Note: the PDK is modified. The flow below ran on IHP SG13G2 with a modified .lib file, in which the cells' delays, pin capacitances and power were randomly rescaled. The results are therefore not those of the original IHP SG13G2. The other PDK files (.lef, .gds, wire RC) are unchanged.

**config.mk**
```make
export PLATFORM = ihp-sg13g2
export DESIGN_NAME = rx_handshake_flat
export DESIGN_NICKNAME = d
export VERILOG_FILES = /design/src/rtl/rx_handshake_if.sv /design/src/rtl/rx_handshake.sv /design/src/flat_wrapper.sv
export SDC_FILE = /design/constraint.sdc
export NUM_CORES = 1
export LEC_CHECK = 0
export ABC_AREA = 0
export BUFFER_PORTS_ARGS = -buffer_cell sg13g2_buf_4
export CAP_MARGIN = 20
export CELL_PAD_IN_SITES_DETAIL_PLACEMENT = 2
export CELL_PAD_IN_SITES_GLOBAL_PLACEMENT = 2
export CORE_MARGIN = 24
export CORE_UTILIZATION = 30
export CTS_BUF_LIST = sg13g2_buf_4
export DETAILED_ROUTE_END_ITERATION = 8
export LIB_FILES = /design/modified/sg13g2_stdcell_typ_1p20V_25C.lib
export PLACE_DENSITY = 0.67
export SLEW_MARGIN = 5
export SYNTH_ARGS = -nofsm -noshare
export SYNTH_HDL_FRONTEND = slang
export SYNTH_SLANG_ARGS = --single-unit
```
**constraint.sdc**
```tcl
create_clock -name clk -period 2.5 [get_ports clk]
set_clock_uncertainty 0.1 [all_clocks]
set_input_delay 0 -clock clk [delete_from_list [all_inputs] [get_ports clk]]
set_output_delay 0 -clock clk [all_outputs]
set_load 0.02 [all_outputs]
```
**src/rtl/rx_handshake_if.sv**
```systemverilog
// rtl/rx_handshake_if.sv - request/ack and event-pop signal bundle for rx_handshake
// The slave side is the receiver; the master side is the sender plus event consumer.
interface rx_handshake_if #(
  parameter int CW = 4
) ();
  logic          req_in;
  logic          ack_out;
  logic          evt_valid;
  logic          evt_ready;
  logic [CW-1:0] pending;
  logic          rx_busy;
  logic          proto_err;

  modport master (
    output req_in,
    output evt_ready,
    input  ack_out,
    input  evt_valid,
    input  pending,
    input  rx_busy,
    input  proto_err
  );

  modport slave (
    input  req_in,
    input  evt_ready,
    output ack_out,
    output evt_valid,
    output pending,
    output rx_busy,
    output proto_err
  );
endinterface

```
**src/rtl/rx_handshake.sv**
```systemverilog
// rtl/rx_handshake.sv - four-phase ack receiver banking requests into a credit counter
// Accepted requests become pending events released through a valid/ready pop port.
module rx_handshake #(
  parameter int SYNC_STAGES = 2,
  parameter int DEPTH       = 15,
  parameter int CW          = 4,
  parameter int TIMEOUT     = 255,
  parameter int TW          = 8
) (
  input logic         clk,
  input logic         rst,
  rx_handshake_if.slave bus
);

  typedef enum logic [1:0] {
    IDLE     = 2'd0,
    ACK_HIGH = 2'd1,
    ERR      = 2'd2
  } state_e;

  state_e                 state_q, state_d;
  logic [SYNC_STAGES-1:0] sync_q;
  logic                   req_s;
  logic                   ack_q, ack_d;
  logic [CW-1:0]          pending_q, pending_d;
  logic [TW-1:0]          timer_q, timer_d, timer_inc;
  logic                   accept;
  logic                   pop;
  logic                   evt_valid;

  always_ff @(posedge clk or negedge rst) begin
    if (!rst) begin
      sync_q <= '0;
    end else begin
      sync_q <= {sync_q[SYNC_STAGES-2:0], bus.req_in};
    end
  end

  assign req_s     = sync_q[SYNC_STAGES-1];
  assign evt_valid = (pending_q != '0);
  assign pop       = evt_valid & bus.evt_ready;
  assign timer_inc = (timer_q == TW'(TIMEOUT)) ? timer_q : timer_q + TW'(1);

  always_comb begin
    state_d = state_q;
    timer_d = timer_q;
    accept  = 1'b0;
    case (state_q)
      IDLE: begin
        timer_d = '0;
        // Space is judged on the registered count; a same-cycle pop frees it next cycle.
        if (req_s && (pending_q < CW'(DEPTH))) begin
          accept  = 1'b1;
          state_d = ACK_HIGH;
        end
      end
      ACK_HIGH: begin
        timer_d = timer_inc;
        if (!req_s) begin
          state_d = IDLE;
        end else if ((TIMEOUT != 0) && (timer_inc == TW'(TIMEOUT))) begin
          state_d = ERR;
        end
      end
      ERR: begin
        state_d = ERR;
      end
      default: begin
        state_d = IDLE;
        timer_d = '0;
      end
    endcase

    ack_d     = (state_d == ACK_HIGH);
    pending_d = pending_q;
    if (accept && !pop) begin
      pending_d = pending_q + CW'(1);
    end else if (!accept && pop) begin
      pending_d = pending_q - CW'(1);
    end
  end

  always_ff @(posedge clk or negedge rst) begin
    if (!rst) begin
      state_q   <= IDLE;
      ack_q     <= 1'b0;
      pending_q <= '0;
      timer_q   <= '0;
    end else begin
      state_q   <= state_d;
      ack_q     <= ack_d;
      pending_q <= pending_d;
      timer_q   <= timer_d;
    end
  end

  assign bus.ack_out   = ack_q;
  assign bus.evt_valid = evt_valid;
  assign bus.pending   = pending_q;
  assign bus.rx_busy   = (state_q != IDLE);
  assign bus.proto_err = (state_q == ERR);

endmodule
```
**src/flat_wrapper.sv**
```systemverilog
// flat-port wrapper written by rule: the top's interface ports become plain ports
module rx_handshake_flat 
#(
  parameter int SYNC_STAGES = 2,
  parameter int DEPTH       = 15,
  parameter int CW          = 4,
  parameter int TIMEOUT     = 255,
  parameter int TW          = 8
)
  (clk, rst, bus_req_in, bus_evt_ready, bus_ack_out, bus_evt_valid, bus_pending, bus_rx_busy, bus_proto_err);
  rx_handshake_if #(.CW(CW)) bus_i ();
  input logic clk;
  input logic rst;
  input wire logic [$bits(bus_i.req_in)-1:0] bus_req_in;
  input wire logic [$bits(bus_i.evt_ready)-1:0] bus_evt_ready;
  output wire logic [$bits(bus_i.ack_out)-1:0] bus_ack_out;
  output wire logic [$bits(bus_i.evt_valid)-1:0] bus_evt_valid;
  output wire logic [$bits(bus_i.pending)-1:0] bus_pending;
  output wire logic [$bits(bus_i.rx_busy)-1:0] bus_rx_busy;
  output wire logic [$bits(bus_i.proto_err)-1:0] bus_proto_err;
  assign bus_i.req_in = bus_req_in;
  assign bus_i.evt_ready = bus_evt_ready;
  assign bus_ack_out = bus_i.ack_out;
  assign bus_evt_valid = bus_i.evt_valid;
  assign bus_pending = bus_i.pending;
  assign bus_rx_busy = bus_i.rx_busy;
  assign bus_proto_err = bus_i.proto_err;
  rx_handshake #(.SYNC_STAGES(SYNC_STAGES), .DEPTH(DEPTH), .CW(CW), .TIMEOUT(TIMEOUT), .TW(TW)) u_core (.clk(clk), .rst(rst), .bus(bus_i));
endmodule
```
**ihp-sg13g2_excerpts/config.mk**
```make
# Some lines of ihp-sg13g2/config.mk
# The design's config.mk overrides what is set with ?=.
export DONT_USE_CELLS += \
sg13g2_lgcp_1 \
sg13g2_sighold \
sg13g2_slgcp_1 \
sg13g2_dfrbp_2
export IO_PLACER_V ?= Metal2
export IO_PLACER_H ?= Metal3
export MIN_ROUTING_LAYER    ?= Metal2
export MAX_ROUTING_LAYER    ?= Metal5
```
**ihp-sg13g2_excerpts/tech.lef**
```lef
# Some lines of ihp-sg13g2/lef/sg13g2_tech.lef
LAYER Metal1
  TYPE ROUTING ;
  DIRECTION HORIZONTAL ;
  PITCH 0.42 ;
  WIDTH 0.16 ;
END Metal1
LAYER Metal2
  TYPE ROUTING ;
  DIRECTION VERTICAL ;
  PITCH 0.48 ;
  WIDTH 0.20 ;
END Metal2
LAYER Metal3
  TYPE ROUTING ;
  DIRECTION HORIZONTAL ;
  PITCH 0.42 ;
  WIDTH 0.20 ;
END Metal3
LAYER Metal4
  TYPE ROUTING ;
  DIRECTION VERTICAL ;
  PITCH 0.48 ;
  WIDTH 0.20 ;
END Metal4
LAYER Metal5
  TYPE ROUTING ;
  DIRECTION HORIZONTAL ;
  PITCH 0.42 ;
  WIDTH 0.20 ;
END Metal5
# Some lines of ihp-sg13g2/lef/sg13g2_stdcell.lef
SITE CoreSite
  CLASS CORE ;
  SIZE 0.48 BY 3.78 ;
END CoreSite
```
**ihp-sg13g2_excerpts/setRC.tcl**
```tcl
# Some lines of ihp-sg13g2/setRC.tcl
# Resistance in kohm and capacitance in pF, per um of wire. Final timing uses extracted values instead.
set_layer_rc -layer Metal2 -resistance 2.53519E-03 -capacitance 1.69121E-04
set_layer_rc -layer Metal3 -resistance 1.54329E-03 -capacitance 1.82832E-04
set_layer_rc -layer Metal4 -resistance 6.31424E-04 -capacitance 1.66454E-04
set_layer_rc -layer Metal5 -resistance 6.84051E-04 -capacitance 8.57431E-05
set_wire_rc -signal -resistance 2.07259E-03 -capacitance 1.73072E-04
set_wire_rc -clock -resistance 2.48603E-03 -capacitance 1.44812E-04
```
**ihp-sg13g2_excerpts/modified/cells.lib**
```liberty
/* modified .lib: these are not the original PDK's values */
/* An excerpt, not the whole library; the values are the modified ones that the flow read. Cells:
   for some kinds of gate, the type with the most total area after synthesis of run 1. Some cells of
   the worst setup path after layout of run 1 are included. Some of that path's arcs have their
   delay table, with only the index points near the path's slews and loads. Further tables are
   examples, with their first few index points only. Other cells, attributes and tables are omitted.
   */
/* /design/modified/sg13g2_stdcell_typ_1p20V_25C.lib (modified) */
library (sg13g2_stdcell_typ_1p20V_25C) {
  delay_model : table_lookup;
  capacitive_load_unit (1,pf);
  leakage_power_unit : "1pW";
  time_unit : "1ns";
  voltage_unit : "1V";
  input_threshold_pct_fall : 50;
  input_threshold_pct_rise : 50;
  nom_voltage : 1.2;
  output_threshold_pct_fall : 50;
  output_threshold_pct_rise : 50;
  slew_lower_threshold_pct_fall : 20;
  slew_lower_threshold_pct_rise : 20;
  slew_upper_threshold_pct_fall : 80;
  slew_upper_threshold_pct_rise : 80;
  power_lut_template (POWER_7x7ds1) {
    variable_1 : input_transition_time;
    variable_2 : total_output_net_capacitance;
  }
  lu_table_template (TIMING_DELAY_7x7ds1) {
    variable_1 : input_net_transition;
    variable_2 : total_output_net_capacitance;
  }
  power_lut_template (passive_POWER_7x1ds1) {
    variable_1 : input_transition_time;
  }
  cell (sg13g2_a21oi_1) {
    area : 9.072;
    cell_leakage_power : 91.5816;
    pin (Y) {
      direction : "output";
      function : "!((A1*A2)+B1)";
      timing () {
        related_pin : "A1";
        timing_sense : negative_unate;
        timing_type : combinational;
        cell_rise (TIMING_DELAY_7x7ds1) {
          index_1 ("0.0186, 0.0966");
          index_2 ("0.001, 0.0234");
          values ( \
            "0.0328371, 0.125092", \
            "0.0508535, 0.147813" \
          );
        }
      }
      internal_power () {
        related_pin : "B1";
        rise_power (POWER_7x7ds1) {
          index_1 ("0.0186, 0.0966, 0.174");
          index_2 ("0.001, 0.0234");
          values ( \
            "0.00178587, 0.00214219", \
            "0.00173854, 0.00194401", \
            "0.00186117, 0.00188305" \
          );
        }
      }
    }
    pin (A1) {
      direction : "input";
      capacitance : 0.00244128;
    }
    pin (A2) {
      direction : "input";
      capacitance : 0.00247009;
    }
    pin (B1) {
      direction : "input";
      capacitance : 0.00233141;
    }
  }
  cell (sg13g2_and2_1) {
    area : 9.072;
    cell_leakage_power : 125.225;
    pin (X) {
      direction : "output";
      function : "(A*B)";
      timing () {
        related_pin : "A";
        timing_sense : positive_unate;
        timing_type : combinational;
        cell_rise (TIMING_DELAY_7x7ds1) {
          index_1 ("0.0186, 0.0966, 0.174");
          index_2 ("0.001, 0.0234");
          values ( \
            "0.0722643, 0.147239", \
            "0.107351, 0.183387", \
            "0.130376, 0.207313" \
          );
        }
      }
    }
    pin (A) {
      direction : "input";
      capacitance : 0.00272054;
    }
    pin (B) {
      direction : "input";
      capacitance : 0.00271365;
    }
  }
  cell (sg13g2_buf_1) {
    area : 7.2576;
    cell_leakage_power : 57.3648;
    pin (X) {
      direction : "output";
      function : "A";
      timing () {
        related_pin : "A";
        timing_sense : positive_unate;
        timing_type : combinational;
        cell_rise (TIMING_DELAY_7x7ds1) {
          index_1 ("0.0186, 0.0966, 0.174");
          index_2 ("0.001, 0.0234, 0.039");
          values ( \
            "0.0407547, 0.0945583, 0.130291", \
            "0.0680389, 0.122367, 0.158157", \
            "0.0851062, 0.140039, 0.175761" \
          );
        }
      }
    }
    pin (A) {
      direction : "input";
      capacitance : 0.00258026;
    }
  }
  cell (sg13g2_dfrbpq_1) {
    area : 48.9888;
    cell_leakage_power : 234.837;
    pin (Q) {
      direction : "output";
      function : "IQ";
      timing () {
        related_pin : "CLK";
        timing_sense : non_unate;
        timing_type : rising_edge;
        cell_rise (TIMING_DELAY_7x7ds1) {
          index_1 ("0.0186, 0.0966, 0.174");
          index_2 ("0.001, 0.0234, 0.039");
          values ( \
            "0.0922241, 0.130718, 0.156274", \
            "0.114391, 0.153224, 0.178849", \
            "0.129536, 0.168297, 0.193916" \
          );
        }
      }
    }
    pin (CLK) {
      direction : "input";
      capacitance : 0.00337901;
      internal_power () {
        rise_power (passive_POWER_7x1ds1) {
          index_1 ("0.0186, 0.0966");
          values ( \
            "0.00684902, 0.00660951" \
          );
        }
      }
    }
    pin (D) {
      direction : "input";
      capacitance : 0.00173194;
    }
    pin (RESET_B) {
      direction : "input";
      capacitance : 0.00620573;
    }
    ff (IQ,IQN) {
      clear : "RESET_B'";
      clocked_on : "CLK";
      next_state : "D";
    }
  }
  cell (sg13g2_inv_1) {
    area : 5.4432;
    cell_leakage_power : 39.692;
    pin (Y) {
      direction : "output";
      function : "!(A)";
      timing () {
        related_pin : "A";
        timing_sense : negative_unate;
        timing_type : combinational;
        cell_rise (TIMING_DELAY_7x7ds1) {
          index_1 ("0.0186, 0.0966, 0.174");
          index_2 ("0.001, 0.0234, 0.039");
          values ( \
            "0.0195365, 0.0806521, 0.12173", \
            "0.0378417, 0.12101, 0.163725", \
            "0.0469863, 0.152978, 0.200675" \
          );
        }
      }
    }
    pin (A) {
      direction : "input";
      capacitance : 0.00255203;
    }
  }
  cell (sg13g2_mux2_1) {
    area : 18.144;
    cell_leakage_power : 162.584;
    pin (X) {
      direction : "output";
      function : "(!S*A0)+(S*A1)";
      timing () {
        related_pin : "A0";
        timing_sense : positive_unate;
        timing_type : combinational;
        cell_rise (TIMING_DELAY_7x7ds1) {
          index_1 ("0.0186, 0.0966");
          index_2 ("0.001, 0.0234, 0.039");
          values ( \
            "0.0668757, 0.126655, 0.16423", \
            "0.0969375, 0.156998, 0.194655" \
          );
        }
      }
    }
    pin (A0) {
      direction : "input";
      capacitance : 0.00236347;
    }
    pin (A1) {
      direction : "input";
      capacitance : 0.00245192;
    }
    pin (S) {
      direction : "input";
      capacitance : 0.00429276;
    }
  }
  cell (sg13g2_nand2b_1) {
    area : 9.072;
    pin (Y) {
      direction : "output";
      function : "!(!A_N*B)";
      timing () {
        related_pin : "B";
        timing_sense : negative_unate;
        timing_type : combinational;
        cell_rise (TIMING_DELAY_7x7ds1) {
          index_1 ("0.0186, 0.0966, 0.174");
          index_2 ("0.001, 0.0234");
          values ( \
            "0.0274645, 0.0950116", \
            "0.0549562, 0.140519", \
            "0.0694819, 0.176903" \
          );
        }
      }
    }
    pin (A_N) {
      direction : "input";
      capacitance : 0.00275788;
    }
    pin (B) {
      direction : "input";
      capacitance : 0.00372121;
    }
  }
  cell (sg13g2_nand3_1) {
    area : 9.072;
    cell_leakage_power : 40.105;
    pin (Y) {
      direction : "output";
      function : "!(A*B*C)";
    }
    pin (A) {
      direction : "input";
      capacitance : 0.00354212;
    }
    pin (B) {
      direction : "input";
      capacitance : 0.00370167;
    }
    pin (C) {
      direction : "input";
      capacitance : 0.00366438;
    }
  }
  cell (sg13g2_nand4_1) {
    area : 10.8864;
    pin (Y) {
      direction : "output";
      function : "!(A*B*C*D)";
      timing () {
        related_pin : "C";
        timing_sense : negative_unate;
        timing_type : combinational;
        cell_fall (TIMING_DELAY_7x7ds1) {
          index_1 ("0.0966, 0.174");
          index_2 ("0.001, 0.0234");
          values ( \
            "0.110082, 0.301457", \
            "0.128901, 0.328829" \
          );
        }
      }
      timing () {
        related_pin : "D";
        timing_sense : negative_unate;
        timing_type : combinational;
        cell_fall (TIMING_DELAY_7x7ds1) {
          index_1 ("0.0186, 0.0966");
          index_2 ("0.001, 0.0234");
          values ( \
            "0.0871041, 0.273935", \
            "0.114234, 0.304484" \
          );
        }
      }
    }
    pin (A) {
      direction : "input";
      capacitance : 0.00353137;
    }
    pin (B) {
      direction : "input";
      capacitance : 0.00370272;
    }
    pin (C) {
      direction : "input";
      capacitance : 0.00372576;
    }
    pin (D) {
      direction : "input";
      capacitance : 0.00368919;
    }
  }
  cell (sg13g2_nor3_1) {
    area : 9.072;
    cell_leakage_power : 91.2807;
    pin (Y) {
      direction : "output";
      function : "!(A+B+C)";
    }
    pin (A) {
      direction : "input";
      capacitance : 0.0030712;
    }
    pin (B) {
      direction : "input";
      capacitance : 0.00308271;
    }
    pin (C) {
      direction : "input";
      capacitance : 0.00295674;
    }
  }
  cell (sg13g2_nor3_2) {
    area : 16.3296;
    pin (Y) {
      direction : "output";
      function : "!(A+B+C)";
      timing () {
        related_pin : "C";
        timing_sense : negative_unate;
        timing_type : combinational;
        cell_rise (TIMING_DELAY_7x7ds1) {
          index_1 ("0.174, 0.3294");
          index_2 ("0.001, 0.0468, 0.078");
          values ( \
            "0.0670329, 0.250758, 0.361073", \
            "0.0827104, 0.298246, 0.411908" \
          );
        }
      }
    }
    pin (A) {
      direction : "input";
      capacitance : 0.00587488;
    }
    pin (B) {
      direction : "input";
      capacitance : 0.00586684;
    }
    pin (C) {
      direction : "input";
      capacitance : 0.00568329;
    }
  }
  cell (sg13g2_o21ai_1) {
    area : 9.072;
    cell_leakage_power : 56.988;
    pin (Y) {
      direction : "output";
      function : "!((A1+A2)*B1)";
      timing () {
        related_pin : "A1";
        timing_sense : negative_unate;
        timing_type : combinational;
        cell_rise (TIMING_DELAY_7x7ds1) {
          index_1 ("0.0186, 0.0966");
          index_2 ("0.001, 0.0234, 0.039");
          values ( \
            "0.0414417, 0.138649, 0.20521", \
            "0.0591159, 0.15874, 0.225477" \
          );
        }
      }
      internal_power () {
        related_pin : "B1";
        rise_power (POWER_7x7ds1) {
          index_1 ("0.0186, 0.0966");
          index_2 ("0.001, 0.0234, 0.039");
          values ( \
            "0.00138091, 0.00179967, 0.00179346", \
            "0.00125586, 0.00160722, 0.00163899" \
          );
        }
      }
    }
    pin (A1) {
      direction : "input";
      capacitance : 0.00296696;
    }
    pin (A2) {
      direction : "input";
      capacitance : 0.00293973;
    }
    pin (B1) {
      direction : "input";
      capacitance : 0.00282447;
    }
  }
  cell (sg13g2_or3_2) {
    area : 14.5152;
    cell_leakage_power : 86.8963;
    pin (X) {
      direction : "output";
      function : "(A+B+C)";
      timing () {
        related_pin : "A";
        timing_sense : positive_unate;
        timing_type : combinational;
        cell_rise (TIMING_DELAY_7x7ds1) {
          index_1 ("0.0186, 0.0966, 0.174");
          index_2 ("0.001, 0.0468, 0.078");
          values ( \
            "0.0580856, 0.115538, 0.149801", \
            "0.0922311, 0.150235, 0.184399", \
            "0.116695, 0.176281, 0.210346" \
          );
        }
      }
    }
    pin (A) {
      direction : "input";
      capacitance : 0.00284426;
    }
    pin (B) {
      direction : "input";
      capacitance : 0.00277369;
    }
    pin (C) {
      direction : "input";
      capacitance : 0.00263638;
    }
  }
  cell (sg13g2_xor2_1) {
    area : 14.5152;
    cell_leakage_power : 164.487;
    pin (X) {
      direction : "output";
      function : "(A^B)";
      timing () {
        related_pin : "A";
        timing_sense : non_unate;
        timing_type : combinational;
        cell_rise (TIMING_DELAY_7x7ds1) {
          index_1 ("0.0186, 0.0966");
          index_2 ("0.001, 0.0234");
          values ( \
            "0.0522663, 0.169694", \
            "0.0777322, 0.199153" \
          );
        }
      }
    }
    pin (A) {
      direction : "input";
      capacitance : 0.00557291;
    }
    pin (B) {
      direction : "input";
      capacitance : 0.00498154;
    }
  }
}
```
The following results are with the modified .lib, not the original.
* Word-level counts from Yosys, hierarchy flattened
Cells that the tools add are included.
** Cells by class
- Add/subtract/negate cells :: 3
- $lt $le $gt $ge :: 1
- Multiplexer cells :: 10
- Reduce and logical (&&, ||, !) cells :: 9
- Eq/ne operators :: 5
- Bitwise logic cells :: 1
** Operators with widths (count)
- equality test 8 bit (second input constant) :: 2
- one-hot mux 8 bit (2 select lines) :: 1
- adder 8 x 1 -> 8 bit (second input constant) :: 1
- 2-to-1 mux 4 bit :: 2
- 2-to-1 mux 8 bit :: 1
- 2-to-1 mux 2 bit :: 3
- one-hot mux 2 bit (3 select lines) :: 1
- adder 4 x 1 -> 4 bit (second input constant) :: 1
- equality test 2 x 1 -> 1 bit (second input constant) :: 2
- < comparator 4 bit (second input constant) :: 1
- nonzero test 2 bit :: 2
- nonzero test 4 bit :: 1
- subtractor 4 x 1 -> 4 bit (second input constant) :: 1
- logical AND 1 bit :: 3
- equality test 2 bit (second input constant) :: 1
- zero test 1 bit :: 2
- zero test 2 bit :: 1
- 2-to-1 mux 1 bit :: 2
- AND 1 bit :: 1
** Word-level totals
- Word-level logic and storage cells :: 34
- Output and inout bits :: 8
- Bits in registers :: 17

* Logic depth before layout (Yosys ltp)
Gate-level depths: netlist of run 1.
- Word-level depth :: 8
- Mapped depth :: 5
- Mapped depth without buffers :: 4

* Least setup slack after synthesis of run 1
Ideal clock, no wire load.
- Kind :: flip-flop to flip-flop
- Start point :: reg u_core.timer_q[1]
- End point :: reg u_core.timer_q[6]
- Stages on the path, launching flop included :: 5
- Data required time :: 2.329 ns
- Library setup time :: 0.071 ns
- Arrival time :: 0.645 ns
- Period minus slack after synthesis :: 0.816 ns
- Path buffers :: 0
- Setup slack :: 1.684 ns
- Cell sequence :: dfrbpq_1 > and4_1 > nand3_1 > or3_2 > o21ai_1
** On the way
- Longest elaborated chain between the ends :: 3
** Ends and longest elaborated chain
- start, declared :: RTL line rx_handshake.sv:26 : logic [TW-1:0] timer_q, timer_d, timer_inc;
- start signal, assigned :: RTL line rx_handshake.sv:93 : timer_q <= timer_d;
- adder 8 x 1 -> 8 bit or equality test 8 bit (tied branches) :: RTL line rx_handshake.sv:42 : assign timer_inc = (timer_q == TW'(TIMEOUT)) ? timer_q : timer_q + TW'(1);
- 2-to-1 mux 8 bit (*) :: RTL line rx_handshake.sv:42
- one-hot mux 8 bit (2 select lines) (*) :: RTL line rx_handshake.sv:48 : case (state_q)
Mark *: on every way between the ends. The rest lies on a longest branch, timed or not.
A chain may end at the register's enable or synchronous reset.

* Worst setup path after layout of run 1
- Start point :: reg u_core.timer_q[6]
- End point :: reg u_core.state_q[1]
** On the way
- Longest elaborated chain between the ends :: 6
** Ends and longest elaborated chain
- adder 8 x 1 -> 8 bit or equality test 8 bit (tied branches) :: RTL line rx_handshake.sv:42
- 2-to-1 mux 8 bit (*) :: RTL line rx_handshake.sv:42
- equality test 8 bit (*) :: RTL line rx_handshake.sv:61 : end else if ((TIMEOUT != 0) && (timer_inc == TW'(TIMEOUT))) begin
- 2-to-1 mux 2 bit (*) :: RTL line rx_handshake.sv:61
- 2-to-1 mux 2 bit (*) :: RTL line rx_handshake.sv:59 : if (!req_s) begin
- one-hot mux 2 bit (3 select lines) (*) :: RTL line rx_handshake.sv:48
- net u_core.state_d[1] :: RTL line rx_handshake.sv:21 : state_e state_q, state_d;
- end signal, assigned :: RTL line rx_handshake.sv:90 : state_q <= state_d;
- end, declared :: RTL line rx_handshake.sv:21
Mark *: on every way through the listed nets, which the timed path passes. The rest lies on a longest branch.

* Use of the excerpt's cells after synthesis of run 1
** Instances and area
- dfrbpq_1 :: count 16, total area 783.8 sq um
- o21ai_1 :: count 13, total area 117.9 sq um
- a21oi_1 :: count 11, total area 99.8 sq um
- nand3_1 :: count 7, total area 63.5 sq um
- nand4_1 :: count 4, total area 43.5 sq um
- inv_1 :: count 7, total area 38.1 sq um
- and2_1 :: count 4, total area 36.3 sq um
- mux2_1 :: count 2, total area 36.3 sq um
- nand2b_1 :: count 4, total area 36.3 sq um
- nor3_1 :: count 3, total area 27.2 sq um
- nor3_2 :: count 1, total area 16.3 sq um
- buf_1 :: count 2, total area 14.5 sq um
- or3_2 :: count 1, total area 14.5 sq um
- xor2_1 :: count 1, total area 14.5 sq um
- other types (11) :: count 24, total area 235.8 sq um
- all cells :: count 100, total area 1578.5 sq um

* Slew, load and delay along the final worst setup path of run 1
Extracted parasitics: loads include the wires, and delays are computed at the effective capacitance, not at the whole load.
** Launch
- Kind :: flip-flop to flip-flop
- Launch clock arrival :: 0.1510 ns
** Arc by arc
- dfrbpq_1 :: pins CLK->Q, transitions rise->rise, wire delay to the input 0.0000 ns, input transition 0.0331 ns, fanout 5, load capacitance 0.0255 pF, arc delay 0.1382 ns, output arrival 0.2891 ns
- nand4_1 :: pins D->Y, transitions rise->fall, wire delay to the input 0.0005 ns, input transition 0.0646 ns, fanout 5, load capacitance 0.0223 pF, arc delay 0.2827 ns, output arrival 0.5723 ns
- nor3_2 :: pins C->Y, transitions fall->rise, wire delay to the input 0.0004 ns, input transition 0.2839 ns, fanout 3, load capacitance 0.0130 pF, arc delay 0.1319 ns, output arrival 0.7046 ns
- nand4_1 :: pins C->Y, transitions rise->fall, wire delay to the input 0.0001 ns, input transition 0.1171 ns, fanout 1, load capacitance 0.0074 pF, arc delay 0.1704 ns, output arrival 0.8752 ns
- nand2b_1 :: pins B->Y, transitions fall->rise, wire delay to the input 0.0001 ns, input transition 0.1268 ns, fanout 1, load capacitance 0.0034 pF, arc delay 0.0706 ns, output arrival 0.9458 ns
** At the end point
- Arrival time :: 0.9459 ns
- Data required time :: 2.4784 ns
- Setup slack :: 1.5326 ns

The following results are with the modified .lib, not the original.
==> summary.md, run 1 <==
| Metric | Value |
|---|---|
| Worst R2R Start | u_core.timer_q[6]$_DFFE_PN0N_ |
| Vias in the first global route | 847 |
| Max incr delay on CP | 0.28 ns |
| Endpoint type of the worst setup path | flop |
| Core area | 0.00493 sq mm |
| Area Growth Syn to Fin | 17.7% |
| WHS Endpoint | u_core.sync_q[1]$_DFF_PN0_ |
| Register area share after synthesis | 49.7% |
| Total track usage | 3.51% |
| CP Class | flop to flop |
| First-pass GRT wire length | 5570 um |
| Routed length on Metal4 | 13 um |
| Yosys cell types | 25 |
| Crit path max-delay family | simple AND/OR/NAND/NOR gates |
| HPWL reported at the end of detailed placement | 2490 um |
| Post-Place Worst Slack | 1.53 ns |
| Xor/xnor share of the synthesized area | 0.920% |
| Final #Nets | 126 |
| CTS clk-pin slew, worst paths | 0.03 ns |
| Critical R2R Capture | u_core.state_q[1]$_DFF_PN0_ |
| Pre-antenna DRT Iters | 2 |
| Synth Cell Area | 0.00158 sq mm |
| Area of the multi-input gates | 742 sq um |
| Worst path most repeated cell | nand4_1 |
| R2R depth | 4 |
| H-tree depth | 2 |
| Slew Limit Headroom | 88.7% |
| Hold depth | 0 |
| # clock sinks | 16 |
| WL Metal2 | 1850 um |
| Crit path DAT | 0.95 ns |
| Worst Path Max Fanout | 5 |
| Post-synthesis compound-gate area fraction | 16.1% |
| Crit path time final | 0.967 ns |
| Starting density of the core | 32.0% |
| Pin slew with the least headroom to its limit | 0.284 ns |
| Combinational family with the most area after synthesis | simple AND/OR/NAND/NOR gates |
| Power Density | 316 mW/mm^2 |
| Register area | 784 sq um |
| Gpl congestion | 0.445 |
| Net Count, Synth | 104 |
| Antenna fix cells | 0 |
| Share of layout cells above drive strength 1 | 15.8% |
| Global route total overflow | 0 |
| Setup ws final | 1.53 ns |
| Critical path startpoint category | flop |
| Num CTS Buffers | 5 |
| FILL cells | 341 |
| Antenna violations before repair | 0 |
| Fin. max-slew vios | 0 |
| Non-Filler Instances | 120 |
| Warnings from Yosys | 1 |
| Endpoints failing setup | 0 |
| Max Cap Viol | 0 |
| CTS tree | built |
| Worst-Skew Late Latency | 0.15 ns |
| Post_cts resized | 0 |
| Slowest cell on crit path | nand4_1 |
| TNS Setup | 0 ns |
| I/O pin count | 12 |
| HP Class | flop to flop |
| Metal3 routed WL | 1430 um |
| DRC | 0 |
| Placed insts | 113 |
| Status | complete, no violations |
| RSZ-0062 raised after global routing | no |
| Via density | 6.44 |
| Mean Syn Cell Area | 15.8 sq um |
| Mux contribution to synthesized area | 2.30% |
| Initial detailed-routing violation count | 75 |
| FP Rows | 18 |
| Die width | 121 um |
| Max Clk Rate | 1030 MHz |
| Most frequent cells in the layout | 16 x buf_4, 16 x dfrbpq_1, 13 x o21ai_1 |
| Die Span Y | 121 um |
| Post-route clock period utilization | 38.7% |
| Required time of the critical path | 2.48 ns |
| Tap Count | 0 |
| Final Hold Fails | 0 |
| Drt wl/cell | 27.4 um |
| #FFs+latches synth | 16 |
| VDD IR max | 1.58 mV |
| Largest net degree at the start of global routing | 9 |
| Routed vias | 773 |
| Ys flop type | dfrbpq_1 |
| Buffer and inverter count on the worst path | 0 |
| Clock Tree Root | buf_4 |
| Routed wire length | 3290 um |
| Flop2flop setup slack | 1.53 ns |
| Fraction of the mapped netlist area in simple logic gates | 27.7% |
| Die ar. | 0.0145 sq mm |
| Max-fanout violation count | 0 |
| Hold Startpoint | u_core.sync_q[0]$_DFF_PN0_ |
| Leakage | 110 nW |
| Final ANT Viol Nets | 0 |
| Mapped Cells | 100 |
| Maximum buffer depth of the clock tree | 2 |
| Buffers added on ports | 11 |
| CP cell instances | nand4_1 -> nor3_2 -> nand4_1 -> nand2b_1 |
[cells by family (layout without fill, tap and decap cells)]
group	after synthesis	count (layout)
AOI/OAI and AO/OA	27	27
xor gates and xnor gates	1	1
buffers and inverters	9	29
DFF	16	16
muxes	2	2
and+or+nand+nor	45	45
[layer usage]
metal,global-route usage [%],up-vias,part of all wire (%)
Metal1,-,411,-
Metal5,0,-,0
Metal4,0,0,0.40
Metal2,8.76,360,56
Metal3,5.64,2,43
[how the worst max path moves through the flow]
stage                                             start                       endpoint  slack (ns)  cells after the start
after floorplan           u_core.timer_q[1]$_DFFE_PN0N_  u_core.timer_q[6]$_DFFE_PN0N_        1.68                      4
after global placement    u_core.timer_q[6]$_DFFE_PN0N_    u_core.state_q[1]$_DFF_PN0_        1.59                      4
after detailed placement  u_core.timer_q[6]$_DFFE_PN0N_    u_core.state_q[1]$_DFF_PN0_        1.53                      4
after CTS                 u_core.timer_q[6]$_DFFE_PN0N_    u_core.state_q[1]$_DFF_PN0_        1.52                      4
after global routing      u_core.timer_q[6]$_DFFE_PN0N_    u_core.state_q[1]$_DFF_PN0_        1.44                      4
final                     u_core.timer_q[6]$_DFFE_PN0N_    u_core.state_q[1]$_DFF_PN0_        1.53                      4
[cell usage after synthesis (2+ instances only)]
cell type / count / area share (%)
nand2b_1: 4 / 2.3
nor3_1: 3 / 1.7
and2_1: 4 / 2.3
nand4_1: 4 / 2.8
mux2_1: 2 / 2.3
buf_1: 2 / 0.92
inv_1: 7 / 2.4
nand3_1: 7 / 4.0
dfrbpq_1: 16 / 50
a21oi_1: 11 / 6.3
and3_1: 2 / 1.6
o21ai_1: 13 / 7.5
a21o_1: 2 / 1.6
and4_1: 2 / 1.8
nor2_1: 3 / 1.4
nand2_1: 8 / 3.7
nor2b_1: 2 / 1.1
[registers in the layout, indices dropped and copies added, names as in the netlist]
register / count
u_core.bus.ack_out: 1
u_core.bus.pending: 4
u_core.state_q: 1
u_core.sync_q: 2
u_core.timer_q: 8
[per-stage QoR]
step / power [mW] / instance area (sq um) / util [%] / hold WS [ns]
global route: 0.628 / 1860 / 37.7 / 0.0149
global placement: 0.451 / 1750 / 35.5 / -0.0333
floorplan: 0.373 / 1580 / - / -0.0810
finish: 0.586 / 1860 / 37.7 / 0.0135
CTS: 0.596 / 1860 / 37.7 / 0.0136
detailed placement: 0.453 / 1750 / 35.5 / -0.0330
[area by class of cell]
class	instances	area share [%]
Clock buffer	5	3.91
Inverter	7	2.05
Multi-Input combinational cell	75	39.9
Sequential cell	16	42.2
Timing Repair Buffer	17	11.9
[power breakdown]
group / total, mW / switching, mW / internal, mW
sequential: 0.294 / 0.0442 / 0.249
clock: 0.137 / 0.0697 / 0.0670
combinational: 0.156 / 0.0874 / 0.0685
[timing repair]
item	in CTS	in global routing
setup buffers	0	0
endpoints found under the hold margin	3	0
hold buffers	2	0
[worst register-to-register path, delay by kind of cell (launching register included)]
| kind | cells | stage delay [ns] |
|---|---|---|
| flops | 1 | 0.14 |
| simple gates | 4 | 0.65 |
No activity file was read; power rests on OpenSTA's default activity.
==> run 2: changes to the inputs <==
PLACE_DENSITY = 0.7   (was 0.67)
clock period = 0.87 ns   (was 2.5 ns; I/O delays follow)
The following results are with the modified .lib, not the original.
==> run 2 against run 1 <==
Compared with the run above:
- critical path depth increased by 1
- register-to-register slack worse by 1.5 ns
- combinational power increased to 3.5 times the previous value
- worst setup slack worse by 1.5 ns
- fmax up 15%
- clock power increased to 2.7 times the previous value
- final area grew 6.6%
- final cell count up 12%
- first-iteration DRC count decreased by 57%
- critical path type unchanged
- largest power group unchanged
==> summary.md, run 2 (synthesis results as in run 1) <==
| Metric | Value |
|---|---|
| Buffers added on ports | 11 (unchanged) |
| CTS tree | built |
| Critical path startpoint category | flop |
| HP Class | flop to flop |
| Crit path DAT | 0.82 ns (-0.13 ns) |
| Largest register FFs | 8 (unchanged) |
| Final #Nets | 140 (+11%) |
| Pre-antenna DRT Iters | 4 (+2) |
| Crit path max-delay family | simple AND/OR/NAND/NOR gates |
| Core area | 0.00493 sq mm (unchanged) |
| Area Growth Syn to Fin | 25.5% |
| Clock Tree Root | buf_4 |
| Via density | 6.19 (-3.8%) |
| Endpoints failing setup | 0 (unchanged) |
| Die width | 121 um (unchanged) |
| Slowest cell on crit path | nand4_1 |
| Most frequent cells in the layout | 16 x buf_4, 15 x dfrbpq_1, 13 x o21ai_1, 13 x buf_1, 11 x a21oi_1 |
| Slew Limit Headroom | 93.1% (+4.5 points) |
| Starting density of the core | 32.0% (unchanged) |
| Die Span Y | 121 um (unchanged) |
| H-tree depth | 2 (unchanged) |
| Endpoint type of the worst setup path | flop |
| CTS clk-pin slew, worst paths | 0.03 ns (about the same) |
| Leakage | 106 nW (-3.8%) |
| Die ar. | 0.0145 sq mm (unchanged) |
| Share of layout cells above drive strength 1 | 18.7% (+2.8 points) |
| Routed length on Metal4 | 41 um (+220%) |
| Metal3 routed WL | 1520 um (+6.5%) |
| Crit path time final | 0.839 ns (-0.128 ns) |
| Max-fanout violation count | 0 (unchanged) |
| Status | complete, no violations |
| Buffer and inverter count on the worst path | 1 (+1) |
| Maximum buffer depth of the clock tree | 2 (unchanged) |
| Global route total overflow | 0 (unchanged) |
| Power Density | 866 mW/mm^2 (+170%) |
| Antenna violations before repair | 0 (unchanged) |
| CP cell instances | nand4_1 -> buf_2 -> nor3_2 -> nand4_1 -> nand2b_1 |
| VDD IR max | 3.42 mV (+120%) |
| WL Metal2 | 1900 um (+2.9%) |
| Antenna fix cells | 0 (unchanged) |
| Worst Path Max Fanout | 4 (-1) |
| Largest net degree at the start of global routing | 9 (unchanged) |
| Worst path most repeated cell | nand4_1 |
| Max Clk Rate | 1190 MHz (+15%) |
| Post-route clock period utilization | 96.5% (+58 points) |
| Final Hold Fails | 0 (unchanged) |
| Gpl congestion | 0.444 (about the same) |
| TNS Setup | 0 ns (unchanged) |
| Num CTS Buffers | 5 (unchanged) |
| FP Rows | 18 (unchanged) |
| Routed wire length | 3460 um (+5.3%) |
| Pin slew with the least headroom to its limit | 0.172 ns (-0.112 ns) |
| Top Layer Used | Metal4 |
| Tap Count | 0 (unchanged) |
| Final ANT Viol Nets | 0 (unchanged) |
| DRC | 0 (unchanged) |
| Routed vias | 830 (+7.4%) |
| Max Cap Viol | 0 (unchanged) |
| Worst-Skew Late Latency | 0.15 ns (about the same) |
| Final core occ | 40.2% (+2.5 points) |
| HPWL reported at the end of detailed placement | 2670 um (+7.2%) |
| First-pass GRT wire length | 5600 um (+0.65%) |
| Max incr delay on CP | 0.15 ns (-0.13 ns) |
| Vias in the first global route | 946 (+12%) |
| Fin. max-slew vios | 0 (unchanged) |
| FILL cells | 346 (+1.5%) |
| Total track usage | 3.57% (+0.064 points) |
| Biggest register | u_core.timer_q |
| # clock sinks | 16 (unchanged) |
| CP Class | flop to flop |
| Initial detailed-routing violation count | 32 (-57%) |
| Commonest non-fill, non-tap cell in the layout | buf_4 |
| Required time of the critical path | 0.85 ns (-1.63 ns) |
| Total power | 1.72 mW (+190%) |
| Drt wl/cell | 25.8 um (-5.7%) |
| I/O pin count | 12 (unchanged) |
## run 2: power breakdown
part           total (mW)  internal [mW]  switching (mW)
Combinational       0.549          0.226           0.323
Clock               0.371          0.192           0.179
Sequential          0.795          0.717          0.0780
Total                1.72           1.14           0.580
## run 2: routing by layer
| layer | vias to the layer above | GRT usage, % |
|---|---|---|
| Metal1 | 440 | - |
| Metal2 | 384 | 8.79 |
| Metal3 | 6 | 5.84 |
| Metal4 | 0 | 0 |
| Metal5 | - | 0 |
## run 2: final timing paths
check / startpoint / to / slack, ns / cells past startpoint
max: u_core.timer_q[7]$_DFFE_PN0N_ / u_core.state_q[1]$_DFF_PN0_ / 0.03 / 5
min: u_core.sync_q[0]$_DFF_PN0_ / u_core.sync_q[1]$_DFF_PN0_ / 0.01 / 0
max reg2reg: u_core.timer_q[7]$_DFFE_PN0N_ / u_core.state_q[1]$_DFF_PN0_ / 0.03 / 5
min reg2reg: u_core.sync_q[0]$_DFF_PN0_ / u_core.sync_q[1]$_DFF_PN0_ / 0.01 / 0
max in group asynchronous: rst / u_core.timer_q[0]$_DFFE_PN0N_ / 0.28 / 3
min in group asynchronous: rst / u_core.sync_q[0]$_DFF_PN0_ / 0.19 / 2
## run 2: cell type report
cell class / instances / area (sq um) / area share [%]
repair buffers: 31 / 339 / 17.1
clock buffers: 5 / 72.6 / 3.66
inverters: 7 / 38.1 / 1.92
flip-flops and latches: 16 / 786 / 39.7
multi-input cells: 75 / 746 / 37.6
## run 2: per-stage QoR
step                hold WS [ns]  worst slack, ns  cells  area, sq um
floorplan                -0.0810           0.0537    100         1580
global placement         -0.0334           0.0622    122         1820
detailed placement       -0.0330           0.0347    122         1820
CTS                       0.0139           0.0246    130         1940
global route              0.0157         -0.00432    134         1980
finish                    0.0131           0.0307    134         1980
## run 2: repair_timing
action	4_1_cts	5_1_grt
setup buffers	0	4
hold endpoints to repair	5	0
gates resized for setup	0	2
endpoints found under the setup margin	0	7
hold buffers	3	0
